$ cat config.mk
export PLATFORM = asap7
export DESIGN_NAME = mc_ctrl_fsm
export DESIGN_NICKNAME = d
export VERILOG_FILES = /design/src/rtl/mc_ctrl_fsm.sv
export SDC_FILE = /design/constraint.sdc
export NUM_CORES = 1
export LEC_CHECK = 0
export BUFFER_PORTS_ARGS = -buffer_cell BUFx2_ASAP7_75t_R
export CORE_MARGIN = 1
export CORE_UTILIZATION = 50
export CORNER = TC
export DETAILED_ROUTE_END_ITERATION = 6
export GPL_TIMING_DRIVEN = 0
export PLACE_DENSITY = 0.83
export REMOVE_ABC_BUFFERS = 1
export SLEW_MARGIN = 25
export SYNTH_ARGS = -nofsm -noshare
export SYNTH_HDL_FRONTEND = slang
export SYNTH_SLANG_ARGS = --single-unit
export TNS_END_PERCENT = 10
$ cat constraint.sdc
# times in ps, capacitances in fF
create_clock -name clk -period 517 [get_ports clk]
set_clock_uncertainty 10 [all_clocks]
set_input_delay 155.1 -clock clk [delete_from_list [all_inputs] [get_ports clk]]
set_output_delay 155.1 -clock clk [all_outputs]
set_load 3 [all_outputs]
$ cat src/rtl/mc_ctrl_fsm.sv
`default_nettype none
// ============================================================================
// Module      : mc_ctrl_fsm
// Description : Multicycle control unit for the 32-bit MIPS-subset datapath.
//               It decodes R-type add/sub/and, addi, lw, sw, beq, bne, j and
//               the reset opcode. It raises illegal-opcode/funct and overflow
//               exceptions, and counts memory wait states for instruction
//               fetch and lw reads.
//
// Ports       : clk, reset            - clock, synchronous active-high reset
//               opcode, funct         - IR[31:26], IR[5:0]
//               overflow, zero        - ALU flags
//               *_write strobes       - PC/mem/IR/A-B/regfile/ALUOut/MDR/EPC
//               alu_op, alu_src_a/b   - ALU operation and operand selects
//               pc_source, iord       - PC source and memory address selects
//               mem_to_reg, reg_dst   - register-file write data and address
//               exc_cause             - cause, shown during the EXCEPT cycle
//               rst_out, instr_done   - RESET indicator, last-cycle pulse
// Revision    : 1.0 - initial release
// ============================================================================
module mc_ctrl_fsm #(
    parameter int         MEM_LAT      = 2,
    parameter logic [5:0] RESET_OPCODE = 6'h3F,
    parameter bit         EXC_OVF_EN   = 1'b1
) (
    input  logic       clk,
    input  logic       reset,
    input  logic [5:0] opcode,
    input  logic [5:0] funct,
    input  logic       overflow,
    input  logic       zero,
    output logic       pc_write,
    output logic       mem_write,
    output logic       ir_write,
    output logic       ab_write,
    output logic       reg_write,
    output logic       aluout_write,
    output logic       mdr_write,
    output logic       epc_write,
    output logic [2:0] alu_op,
    output logic [1:0] alu_src_a,
    output logic [1:0] alu_src_b,
    output logic [2:0] pc_source,
    output logic [2:0] iord,
    output logic [3:0] mem_to_reg,
    output logic [2:0] reg_dst,
    output logic [1:0] exc_cause,
    output logic       rst_out,
    output logic       instr_done
);

    localparam int            CW     = $clog2(MEM_LAT) + 1;
    localparam logic [CW-1:0] C_LAST = CW'(MEM_LAT - 1);

    localparam logic [5:0] c_op_rtype = 6'h00;
    localparam logic [5:0] c_op_addi  = 6'h08;
    localparam logic [5:0] c_op_lw    = 6'h23;
    localparam logic [5:0] c_op_sw    = 6'h2B;
    localparam logic [5:0] c_op_beq   = 6'h04;
    localparam logic [5:0] c_op_bne   = 6'h05;
    localparam logic [5:0] c_op_j     = 6'h02;

    localparam logic [1:0] c_cause_none    = 2'b00;
    localparam logic [1:0] c_cause_illegal = 2'b01;
    localparam logic [1:0] c_cause_ovf     = 2'b10;

    typedef enum logic [3:0] {
        S_RESET  = 4'd0,
        S_FETCH  = 4'd1,
        S_DECODE = 4'd2,
        S_EXEC_R = 4'd3,
        S_WB_R   = 4'd4,
        S_EXEC_I = 4'd5,
        S_WB_I   = 4'd6,
        S_ADDR   = 4'd7,
        S_MEM_RD = 4'd8,
        S_WB_LW  = 4'd9,
        S_MEM_WR = 4'd10,
        S_BRANCH = 4'd11,
        S_JUMP   = 4'd12,
        S_EXCEPT = 4'd13
    } state_t;

    state_t        state_q, state_d;
    logic [CW-1:0] cnt_q,   cnt_d;
    logic [1:0]    cause_q, cause_d;

    logic w_last;      // final wait-state cycle of FETCH / MEM_RD
    logic w_arith;     // R-type funct is add or sub (can overflow)
    logic w_illegal;   // R-type funct not supported

    assign w_last = (cnt_q == C_LAST);

    always_comb begin
        state_d      = state_q;
        cnt_d        = '0;            // cleared everywhere else, so zero on entry
        cause_d      = c_cause_none;  // only survives while entering EXCEPT
        w_arith      = 1'b0;
        w_illegal    = 1'b0;
        pc_write     = 1'b0;
        mem_write    = 1'b0;
        ir_write     = 1'b0;
        ab_write     = 1'b0;
        reg_write    = 1'b0;
        aluout_write = 1'b0;
        mdr_write    = 1'b0;
        epc_write    = 1'b0;
        alu_op       = 3'b000;
        alu_src_a    = 2'b00;
        alu_src_b    = 2'b00;
        pc_source    = 3'b000;
        iord         = 3'b000;
        mem_to_reg   = 4'b0000;
        reg_dst      = 3'b000;
        exc_cause    = 2'b00;
        rst_out      = 1'b0;
        instr_done   = 1'b0;

        case (state_q)
            S_RESET: begin
                // Stack pointer r29 is initialised to 227
                rst_out    = 1'b1;
                reg_write  = 1'b1;
                mem_to_reg = 4'b1000;
                reg_dst    = 3'b010;
                state_d    = S_FETCH;
            end
            S_FETCH: begin
                iord      = 3'b000;
                alu_src_a = 2'b00;
                alu_src_b = 2'b01;
                alu_op    = 3'b001;
                if (w_last) begin
                    pc_write  = 1'b1;
                    pc_source = 3'b000;
                    ir_write  = 1'b1;
                    state_d   = S_DECODE;
                end else begin
                    cnt_d = cnt_q + 1'b1;
                end
            end
            S_DECODE: begin
                // Branch target computed speculatively into ALUOut
                ab_write     = 1'b1;
                aluout_write = 1'b1;
                alu_src_a    = 2'b00;
                alu_src_b    = 2'b11;
                alu_op       = 3'b001;
                case (opcode)
                    c_op_rtype:          state_d = S_EXEC_R;
                    c_op_addi:           state_d = S_EXEC_I;
                    c_op_lw, c_op_sw:    state_d = S_ADDR;
                    c_op_beq, c_op_bne:  state_d = S_BRANCH;
                    c_op_j:              state_d = S_JUMP;
                    default: begin
                        if (opcode == RESET_OPCODE) begin
                            state_d = S_RESET;
                        end else begin
                            state_d = S_EXCEPT;
                            cause_d = c_cause_illegal;
                        end
                    end
                endcase
            end
            S_EXEC_R: begin
                alu_src_a    = 2'b01;
                alu_src_b    = 2'b00;
                aluout_write = 1'b1;
                case (funct)
                    6'h20: begin alu_op = 3'b001; w_arith = 1'b1; end
                    6'h22: begin alu_op = 3'b010; w_arith = 1'b1; end
                    6'h24: alu_op = 3'b011;
                    default: w_illegal = 1'b1;
                endcase
                if (w_illegal) begin
                    state_d = S_EXCEPT;
                    cause_d = c_cause_illegal;
                end else if (w_arith && overflow && EXC_OVF_EN) begin
                    // Keep the overflowed result out of ALUOut
                    aluout_write = 1'b0;
                    state_d      = S_EXCEPT;
                    cause_d      = c_cause_ovf;
                end else begin
                    state_d = S_WB_R;
                end
            end
            S_WB_R: begin
                reg_write  = 1'b1;
                reg_dst    = 3'b001;
                mem_to_reg = 4'b0000;
                instr_done = 1'b1;
                state_d    = S_FETCH;
            end
            S_EXEC_I: begin
                alu_src_a    = 2'b01;
                alu_src_b    = 2'b10;
                alu_op       = 3'b001;
                aluout_write = 1'b1;
                if (overflow && EXC_OVF_EN) begin
                    aluout_write = 1'b0;
                    state_d      = S_EXCEPT;
                    cause_d      = c_cause_ovf;
                end else begin
                    state_d = S_WB_I;
                end
            end
            S_WB_I: begin
                reg_write  = 1'b1;
                reg_dst    = 3'b000;
                mem_to_reg = 4'b0000;
                instr_done = 1'b1;
                state_d    = S_FETCH;
            end
            S_ADDR: begin
                alu_src_a    = 2'b01;
                alu_src_b    = 2'b10;
                alu_op       = 3'b001;
                aluout_write = 1'b1;
                state_d      = (opcode == c_op_lw) ? S_MEM_RD : S_MEM_WR;
            end
            S_MEM_RD: begin
                iord = 3'b001;
                if (w_last) begin
                    mdr_write = 1'b1;
                    state_d   = S_WB_LW;
                end else begin
                    cnt_d = cnt_q + 1'b1;
                end
            end
            S_WB_LW: begin
                reg_write  = 1'b1;
                reg_dst    = 3'b000;
                mem_to_reg = 4'b0001;
                instr_done = 1'b1;
                state_d    = S_FETCH;
            end
            S_MEM_WR: begin
                iord       = 3'b001;
                mem_write  = 1'b1;
                instr_done = 1'b1;
                state_d    = S_FETCH;
            end
            S_BRANCH: begin
                alu_src_a  = 2'b01;
                alu_src_b  = 2'b00;
                alu_op     = 3'b010;
                pc_source  = 3'b001;
                instr_done = 1'b1;
                // Taken decision straight from the live zero flag
                pc_write   = (opcode == c_op_beq) ? zero : ~zero;
                state_d    = S_FETCH;
            end
            S_JUMP: begin
                pc_write   = 1'b1;
                pc_source  = 3'b010;
                instr_done = 1'b1;
                state_d    = S_FETCH;
            end
            S_EXCEPT: begin
                // EPC <- PC - 4 (PC already advanced during fetch)
                epc_write  = 1'b1;
                alu_src_a  = 2'b00;
                alu_src_b  = 2'b01;
                alu_op     = 3'b010;
                pc_write   = 1'b1;
                pc_source  = 3'b011;
                instr_done = 1'b1;
                exc_cause  = cause_q;
                state_d    = S_FETCH;
            end
            default: state_d = S_RESET;
        endcase
    end

    always_ff @(posedge clk) begin
        if (reset) begin
            state_q <= S_RESET;
            cnt_q   <= '0;
            cause_q <= c_cause_none;
        end else begin
            state_q <= state_d;
            cnt_q   <= cnt_d;
            cause_q <= cause_d;
        end
    end

endmodule
`default_nettype wire

==> results of run 1 <==
==> timing repair <==
item | CTS | global route
resized for setup | 4 | 0
pin swaps | 2 | 0
setup buffers | 0 | 2
setup endpoints to repair | 1 | 1
==> sequential cells by signal (all words and copies together), names as in the netlist <==
register  count
cnt_q         2
cause_q       2
state_q       4
==> cell type report <==
type,count,share of cell area
Timing Repair Buffer,41,0.161
Inverter,18,0.0430
Tie cell,8,0.0184
Tap cell,40,0.0614
Clock buffer,3,0.0115
Sequential cell,8,0.123
Multi-Input combinational cell,103,0.582
==> cell usage in the layout (no fill, tap or decap), drive strengths merged <==
cell and count:
AND3 11, OR2 5, NAND2 3, INV 18
AND4 6, NOR3 1, AOI22 2, DFFHQN 8
OR3 6, TIELO 8, AO32 2, XOR2 4
AND2 9, OAI21 3, NAND3 1, NOR2 10
OA21 10, AO221 1, XNOR2 1, AO21 9
AOI21 4, AO33 1, AND5 3, OR4 4
OA211 4, BUF 44, OA31 3
==> power groups by stage <==
stage                     Combinational, mW  Sequential, mW  Clock, mW
final                                 0.120          0.0454     0.0119
after global routing                  0.125          0.0466     0.0125
after CTS                             0.120          0.0455     0.0118
after detailed placement              0.119          0.0460          0
after global placement                0.118          0.0458          0
after floorplan                      0.0917          0.0430          0
==> per-stage QoR <==
step            util  instance area [um^2]  hold slack, ps  instances
2_1_floorplan      -                  14.4            54.4        137
3_3_place_gp   0.613                  18.4            57.8        216
3_5_place_dp   0.613                  18.4            58.3        216
4_1_cts        0.626                  18.8            59.6        219
5_1_grt        0.632                  19.0            62.3        221
6_report       0.632                  19.0            59.8        221
==> logic make-up after synthesis <==
logic type | synth area share
other cells | 0.00278
compound gates | 0.290
flops | 0.148
xor+xnor | 0.0510
buf+inv | 0.155
simple gates | 0.353
==> final timing paths <==
| check | end | slack (ps) | depth (start not counted) |
|---|---|---|---|
| setup / recovery | pc_write | 4 | 7 |
| hold reg to reg | cnt_q[0]$_SDFF_PP0_ | 60 | 1 |
| setup reg to reg | state_q[3]$_SDFFE_PP0P_ | 187 | 5 |
| hold / removal | cnt_q[0]$_SDFF_PP0_ | 60 | 1 |
==> layer usage <==
| metal | vias to the layer above | routed length (um) |
|---|---|---|
| M1 | 569 | - |
| M2 | 713 | 107 |
| M3 | 75 | 175 |
| M4 | 31 | 27 |
| M5 | 0 | 20 |
| M6 | 0 | 0 |
| M7 | - | 0 |
==> metrics.txt, run 1 <==
endpoints failing hold=0; largest net degree at the start of global routing=24; worst path arrival time=approximately 350 ps; area share of the largest cell type after synthesis=0.148; Final Cycle Share=0.992; Critical Path, Cell by Cell=BUFx2 -> NOR3x2 -> AND4x1 -> XNOR2x2 -> AND5x1 -> OR3x2 -> BUFx3; sequential element share of the synthesized area=0.148; nets=199; Peak VDD IR=about 5700 uV; initial DRC count=47; CTS Buffer Depth=2; pre-CTS WS=-9.82 ps; Sw Share=0.469; Hold Startpoint=cnt_q[0]$_SDFF_PP0_; Layout fillers=roughly 180; crit path from=opcode[3]; Leak Pwr=16.7 nW; WL per Instance=approximately 1.5 um; number of hold buffers added after CTS=0; top-count cell post-synth=BUFx2; M4 usage=0.0226; Via-to-Cell Ratio=around 6.3; main flop type after synthesis=DFFHQNx1; Skew-Pair Late Insertion Delay=roughly 37 ps; cells after synthesis=between 150 and 200; Starting Density=0.524; slowest stage delay, CP=approximately 36 ps; Final GP Congestion=0.468; die area=about 58 um^2; Async SR Flop Fraction=0; synth unique cells=31; Tmin final=between 500 and 600 ps; clock transition at the registers of the reported paths=15 ps; combinational fraction of design power=0.677; worst rel slew slack=0.521; flops & latches, synth=8; Startpoint Class=primary input; vias in the first global route=1,376; Top Ports=48; M3 usage=0.156; status=complete, no violations; Pre-antenna DRT Iters=2; CTS tree=built; Synth area leaders=DFFHQNx1 (15%), BUFx2 (8.3%), OA21x2 (6.5%); RSZ-0062 raised after global routing=no; total grt overflow=0; CP required=about 350 ps; global-route wire length before repair=544 um; Pwr Density=between 9000 and 10,000 nW/um^2; crit end category=output pin; Hold/Removal Path Class=reg -> reg; via count=~1,400; Die Width=7.61 um; CP max stage cell=XNOR2x2; share of cells above drive strength 1=0.470; GRT Total Usage=0.0691; Top delay family on crit path=simple AND/OR/NAND/NOR gates; global routing's busiest layer=M3; Pwr Total=177 uW; Final WS setup=3.94 ps; area of the multi-input gates=11.1 um^2; Max Cap Violations=0; Cell Int Power=~94 uW; CTS sink cnt=8; Seq pwr share=0.256; Ys Warns=1; Post-Syn Area per Cell=0.104 um^2; Die Ht=between 7 and 8 um; actual slew at the worst max-slew pin=153 ps; # setup viols final=0; Final Slew Violations=0; Core Area=roughly 30 um^2; highest clock rate=1950 MHz; synthesis-to-finish area growth=20.7%; Clk pwr share=0.067; drt drc=0; M2 usage=0.129; TritonCTS buffer count=3; clock root buffer=BUFx2; IO buf count=39; mapped cell area=about 16 um^2; Synth top cells by count=BUFx2 (18), INVx1 (17), AND3x1 (11); row count=20; Antenna Cells=0; CTS HTree Levels=1; crit path kind=in -> out; worst path buffer plus inverter count=2; TNS Setup=0 ps; hpwl dp=270 um; number of routed nets with antenna violations=0; Reg area=between 2 and 2.5 um^2; DRT Wirelength=331 um; cell taking the most area after synthesis=DFFHQNx1; worst-path fanout max=4; reg-to-reg startpoint=state_q[1]$_SDFFE_PP0P_; NetSw=slightly above 80 uW
Power figures use the tool's default switching activity.
==> run 2, diff against run 1 <==
==> constraint.sdc (replaced) <==
# times in ps, capacitances in fF
create_clock -name clk -period 590 [get_ports clk]
set_clock_uncertainty 10 [all_clocks]
set_input_delay 177 -clock clk [delete_from_list [all_inputs] [get_ports clk]]
set_output_delay 177 -clock clk [all_outputs]
set_load 3 [all_outputs]
==> metrics.txt, run 2 (synthesis gave the netlist of run 1 again) <==
status=complete, no violations; Antenna Cells=0; # setup viols final=0; highest clock rate=~1800 MHz; Max Cap Violations=0; via count=approximately 1,400; Die Ht=~7.6 um; endpoints failing hold=0; count of cells resized by post-cts repair=0; worst-case reg-to-reg path depth=5; crit path from=opcode[5]; GRT Total Usage=0.0692; Hold/Removal Path Class=reg -> reg; IO buf count=39; R2R Path End=state_q[3]$_SDFFE_PP0P_; number of routed nets with antenna violations=0; global-route wire length before repair=between 500 and 600 um; Pre-antenna DRT Iters=3; Skew-Pair Late Insertion Delay=37 ps; Tmin final=571 ps; Leak Pwr=around 16 nW; crit path kind=in -> out; Startpoint Class=primary input; DRT Wirelength=approximately 320 um; most flop-heavy register=state_q; TNS Setup=0 ps; drt drc=0; Final GP Congestion=between 0.4 and 0.5; total grt overflow=0; CP max stage cell=AND4x1; CTS sink cnt=8; Pwr Total=around 150 uW; pre-CTS WS=19.4 ps; RSZ-0062 raised after global routing=no; cell count after placement=between 200 and 250; R2R Setup Slk=around 260 ps; design area=roughly 19 um^2; Clk pwr share=0.066; Largest regs=state_q: 4 flops, cause_q: 2 flops, cnt_q: 2 flops; nets=slightly below 200; Sw Share=0.468; Core Util, Final=0.620; worst path arrival time=approximately 380 ps; number of hold buffers added after CTS=0; NetSw=roughly 72 uW; slowest stage delay, CP=roughly 36 ps; WL per Instance=1.47 um; Post-CTS Setup Inserts=0; row count=20; worst-path fanout max=6; Peak VDD IR=between 4000 and 5000 uV; Seq pwr share=0.258; Starting Density=0.524; Final Slew Violations=0; Die Width=roughly 7.6 um; actual slew at the worst max-slew pin=between 150 and 200 ps; Top delay family on crit path=simple AND/OR/NAND/NOR gates; clock root buffer=BUFx2; worst path buffer plus inverter count=2; commonest non-fill, non-tap cell in the layout=BUFx2; CTS HTree Levels=1; Final Cycle Share=0.968; Final WS setup=19.1 ps; stages on the worst setup path=7; Pwr Density=slightly above 8000 nW/um^2; Critical Path, Cell by Cell=BUFx2 -> NOR3x1 -> AND4x1 -> XNOR2x2 -> AND5x1 -> OR3x2 -> BUFx2; largest net degree at the start of global routing=24; Placed Instance Area=between 15 and 20 um^2; Core Area=30.0 um^2; Via-to-Cell Ratio=about 6.3; initial DRC count=36; share of cells above drive strength 1=0.453; CP required=~400 ps; synthesis-to-finish area growth=18.4%; CTS Buffer Depth=2; crit end category=output pin; die area=approximately 58 um^2; combinational fraction of design power=0.676; Finished Layout Cells=219; Worst Setup EP=pc_write; CTS tree=built; max reg flops=4; Most common cell on crit path=BUFx2; worst rel slew slack=0.517; clock transition at the registers of the reported paths=14 ps; hpwl dp=roughly 270 um; commonest non-fill, non-tap cells in the layout=BUFx2 (42), INVx1 (17), AND3x1 (11); vias in the first global route=1,378; TritonCTS buffer count=3; Cell Int Power=82.1 uW; Top Ports=48; reg-to-reg startpoint=state_q[1]$_SDFFE_PP0P_; final worst hold slack=between 50 and 60 ps
run 2: cell count changes in the layout (fill, tap and decap cells not counted), sizes merged:
| cell | delta |
|---|---|
| BUF | -2 |
run 2: power by group through the flow:
| stage | Combinational [mW] | Clock [mW] | Sequential (mW) |
|---|---|---|---|
| after floorplan | 0.0803 | 0 | 0.0377 |
| after global placement | 0.103 | 0 | 0.0401 |
| after detailed placement | 0.105 | 0 | 0.0403 |
| after CTS | 0.105 | 0.0103 | 0.0399 |
| after global routing | 0.109 | 0.0110 | 0.0409 |
| final | 0.104 | 0.0103 | 0.0398 |
run 2: worst min path at each step:
stage / slack, ps / from / depth (start not counted) / end
6_report: 60 / cnt_q[0]$_SDFF_PP0_ / 1 / cnt_q[0]$_SDFF_PP0_
5_1_grt: 62 / cnt_q[0]$_SDFF_PP0_ / 1 / cnt_q[0]$_SDFF_PP0_
4_1_cts: 60 / cnt_q[0]$_SDFF_PP0_ / 1 / cnt_q[0]$_SDFF_PP0_
2_1_floorplan: 54 / cnt_q[0]$_SDFF_PP0_ / 1 / cnt_q[0]$_SDFF_PP0_
3_5_place_dp: 58 / cnt_q[0]$_SDFF_PP0_ / 1 / cnt_q[0]$_SDFF_PP0_
3_3_place_gp: 58 / cnt_q[0]$_SDFF_PP0_ / 1 / cnt_q[0]$_SDFF_PP0_
run 2: cell type report:
class,instances,area (um^2)
repair buffers,39,2.84
fillers,183,11.4
tie cells,8,0.350
flip-flops and latches,8,2.33
multi-input cells,103,10.9
clock buffers,3,0.219
well taps,40,1.17
inverters,18,0.802
run 2: metal layers:
metal  up-vias  track usage  wire length, um
M1         566            -                -
M2         701        0.129              103
M3          79        0.156              171
M4          32       0.0226               30
M5           0       0.0274               18
M6           0            0                0
M7           -            0                0
==> run 3, diff against run 2 <==
--- a/config.mk
+++ b/config.mk
@@ -12,7 +12,6 @@
 export DETAILED_ROUTE_END_ITERATION = 6
 export GPL_TIMING_DRIVEN = 0
 export PLACE_DENSITY = 0.83
-export REMOVE_ABC_BUFFERS = 1
 export SLEW_MARGIN = 25
 export SYNTH_ARGS = -nofsm -noshare
 export SYNTH_HDL_FRONTEND = slang
==> metrics.txt, run 3 (synthesis gave the netlist of run 1 again) <==
Die Width=roughly 7.6 um; synthesis-to-finish area growth=27.9%; largest net degree at the start of global routing=11; Starting Density=0.524; GRT Total Usage=0.0741; Via-to-Cell Ratio=roughly 6.1; worst-path fanout max=5; die area=a little under 60 um^2; CTS HTree Levels=1; Peak VDD IR=3990 uV; Startpoint Class=primary input; Core Area=approximately 30 um^2; Layout fillers=around 200; global-route wire length before repair=~580 um; crit path kind=in -> out; Die Ht=7.61 um; Final GP Congestion=~0.47; CTS tree=built; actual slew at the worst max-slew pin=around 57 ps; highest clock rate=between 1500 and 2000 MHz; most flop-heavy register=state_q; Leak Pwr=around 19 nW; DRT Wirelength=~350 um; crit end category=output pin; worst rel slew slack=0.821; WL per Instance=1.46 um; commonest non-fill, non-tap cell in the layout=BUFx2; crit path from=opcode[4]; number of hold buffers added after CTS=0; TNS Setup=0 ps; Finished Layout Cells=~240; hpwl dp=302 um; Clk pwr share=0.062; Max Cap Violations=0; CTS sink cnt=8; vias in the first global route=about 1,400; CTS Buffer Depth=2; Seq pwr share=0.167; clock transition at the registers of the reported paths=15 ps; pre-CTS WS=22.5 ps; initial DRC count=31; Sw Share=0.454; Tmin final=568 ps; combinational fraction of design power=0.770; commonest non-fill, non-tap cells in the layout=BUFx2 (58), INVx1 (17), AND3x1 (11); Antenna Cells=0; total grt overflow=0; Pwr Density=8230 nW/um^2; worst-case reg-to-reg path depth=5; number of routed nets with antenna violations=0; status=complete, no violations; endpoints failing hold=0; RSZ-0062 raised after global routing=no; R2R Setup Slk=~330 ps; drt drc=0; Top Ports=48; Worst Setup EP=pc_write; cell count after placement=between 200 and 250; worst path arrival time=about 380 ps; via count=approximately 1,500; Pre-antenna DRT Iters=2; Post-CTS Setup Inserts=0; CP required=between 400 and 500 ps; nets=approximately 220; Final Slew Violations=0; share of cells above drive strength 1=0.505; Final Cycle Share=0.964; IO buf count=37; Hold/Removal Path Class=reg -> reg; max reg flops=4; Skew-Pair Late Insertion Delay=37 ps; row count=20; clock root buffer=BUFx2; TritonCTS buffer count=3; R2R Path End=state_q[3]$_SDFFE_PP0P_; count of cells resized by post-cts repair=0; Largest regs=state_q: 4 flops, cause_q: 2 flops, cnt_q: 2 flops; Cell Int Power=about 90 uW; NetSw=75.2 uW; Final WS setup=between 20 and 25 ps; # setup viols final=0; reg-to-reg startpoint=state_q[1]$_SDFFE_PP0P_
-- run 3: layout make-up --
| type | count | area, um^2 | share of cell area |
|---|---|---|---|
| inverter | 18 | 0.802 | 0.0399 |
| clock buffer | 3 | 0.219 | 0.0109 |
| sequential | 8 | 2.33 | 0.116 |
| tap | 40 | 1.17 | 0.0580 |
| buffer | 21 | 1.63 | 0.0812 |
| tie | 8 | 0.350 | 0.0174 |
| timing repair buffer | 37 | 2.70 | 0.134 |
| multi-input combinational | 103 | 10.9 | 0.543 |
-- run 3: stage by stage --
step,total power [mW],cell area [um^2],utilization,hold slack (ps)
floorplan,0.129,16.0,-,54.4
global placement,0.155,19.9,0.663,57.7
detailed placement,0.156,19.9,0.663,57.9
CTS,0.166,20.1,0.670,57.8
global route,0.172,20.1,0.670,59.7
finish,0.166,20.1,0.670,58.3
-- run 3: how the worst min path moves through the flow --
stage / cells after the start / from / slack, ps / endpoint
finish: 1 / cnt_q[0]$_SDFF_PP0_ / 58 / cnt_q[0]$_SDFF_PP0_
global route: 1 / cnt_q[0]$_SDFF_PP0_ / 60 / cnt_q[0]$_SDFF_PP0_
CTS: 1 / cnt_q[0]$_SDFF_PP0_ / 58 / cnt_q[0]$_SDFF_PP0_
detailed placement: 1 / cnt_q[0]$_SDFF_PP0_ / 58 / cnt_q[0]$_SDFF_PP0_
global placement: 1 / cnt_q[0]$_SDFF_PP0_ / 58 / cnt_q[0]$_SDFF_PP0_
floorplan: 1 / cnt_q[0]$_SDFF_PP0_ / 54 / cnt_q[0]$_SDFF_PP0_
-- run 3: power by group through the flow --
stage          registers, mW  clock network (mW)  logic, mW
2_1_floorplan         0.0278                   0      0.102
3_3_place_gp          0.0282                   0      0.126
3_5_place_dp          0.0282                   0      0.127
4_1_cts               0.0277              0.0102      0.128
5_1_grt               0.0280              0.0110      0.133
6_report              0.0277              0.0103      0.128
-- run 3: per-layer routing --
metal / up-vias / track usage / routed length [um] / share of wire
M1: 604 / - / - / -
M2: 718 / 0.140 / 111 / 0.32
M3: 102 / 0.174 / 182 / 0.52
M4: 26 / 0.0240 / 37 / 0.11
M5: 0 / 0.0188 / 16 / 0.046
M6: 0 / 0 / 0 / 0
M7: - / 0 / 0 / 0
-- run 3: critical path, stage by stage --
cell     delay, ps
BUFx2           22
NOR3x1          25
AND4x1          37
XNOR2x2         37
AND5x1          25
OR3x2           34
BUFx2           24
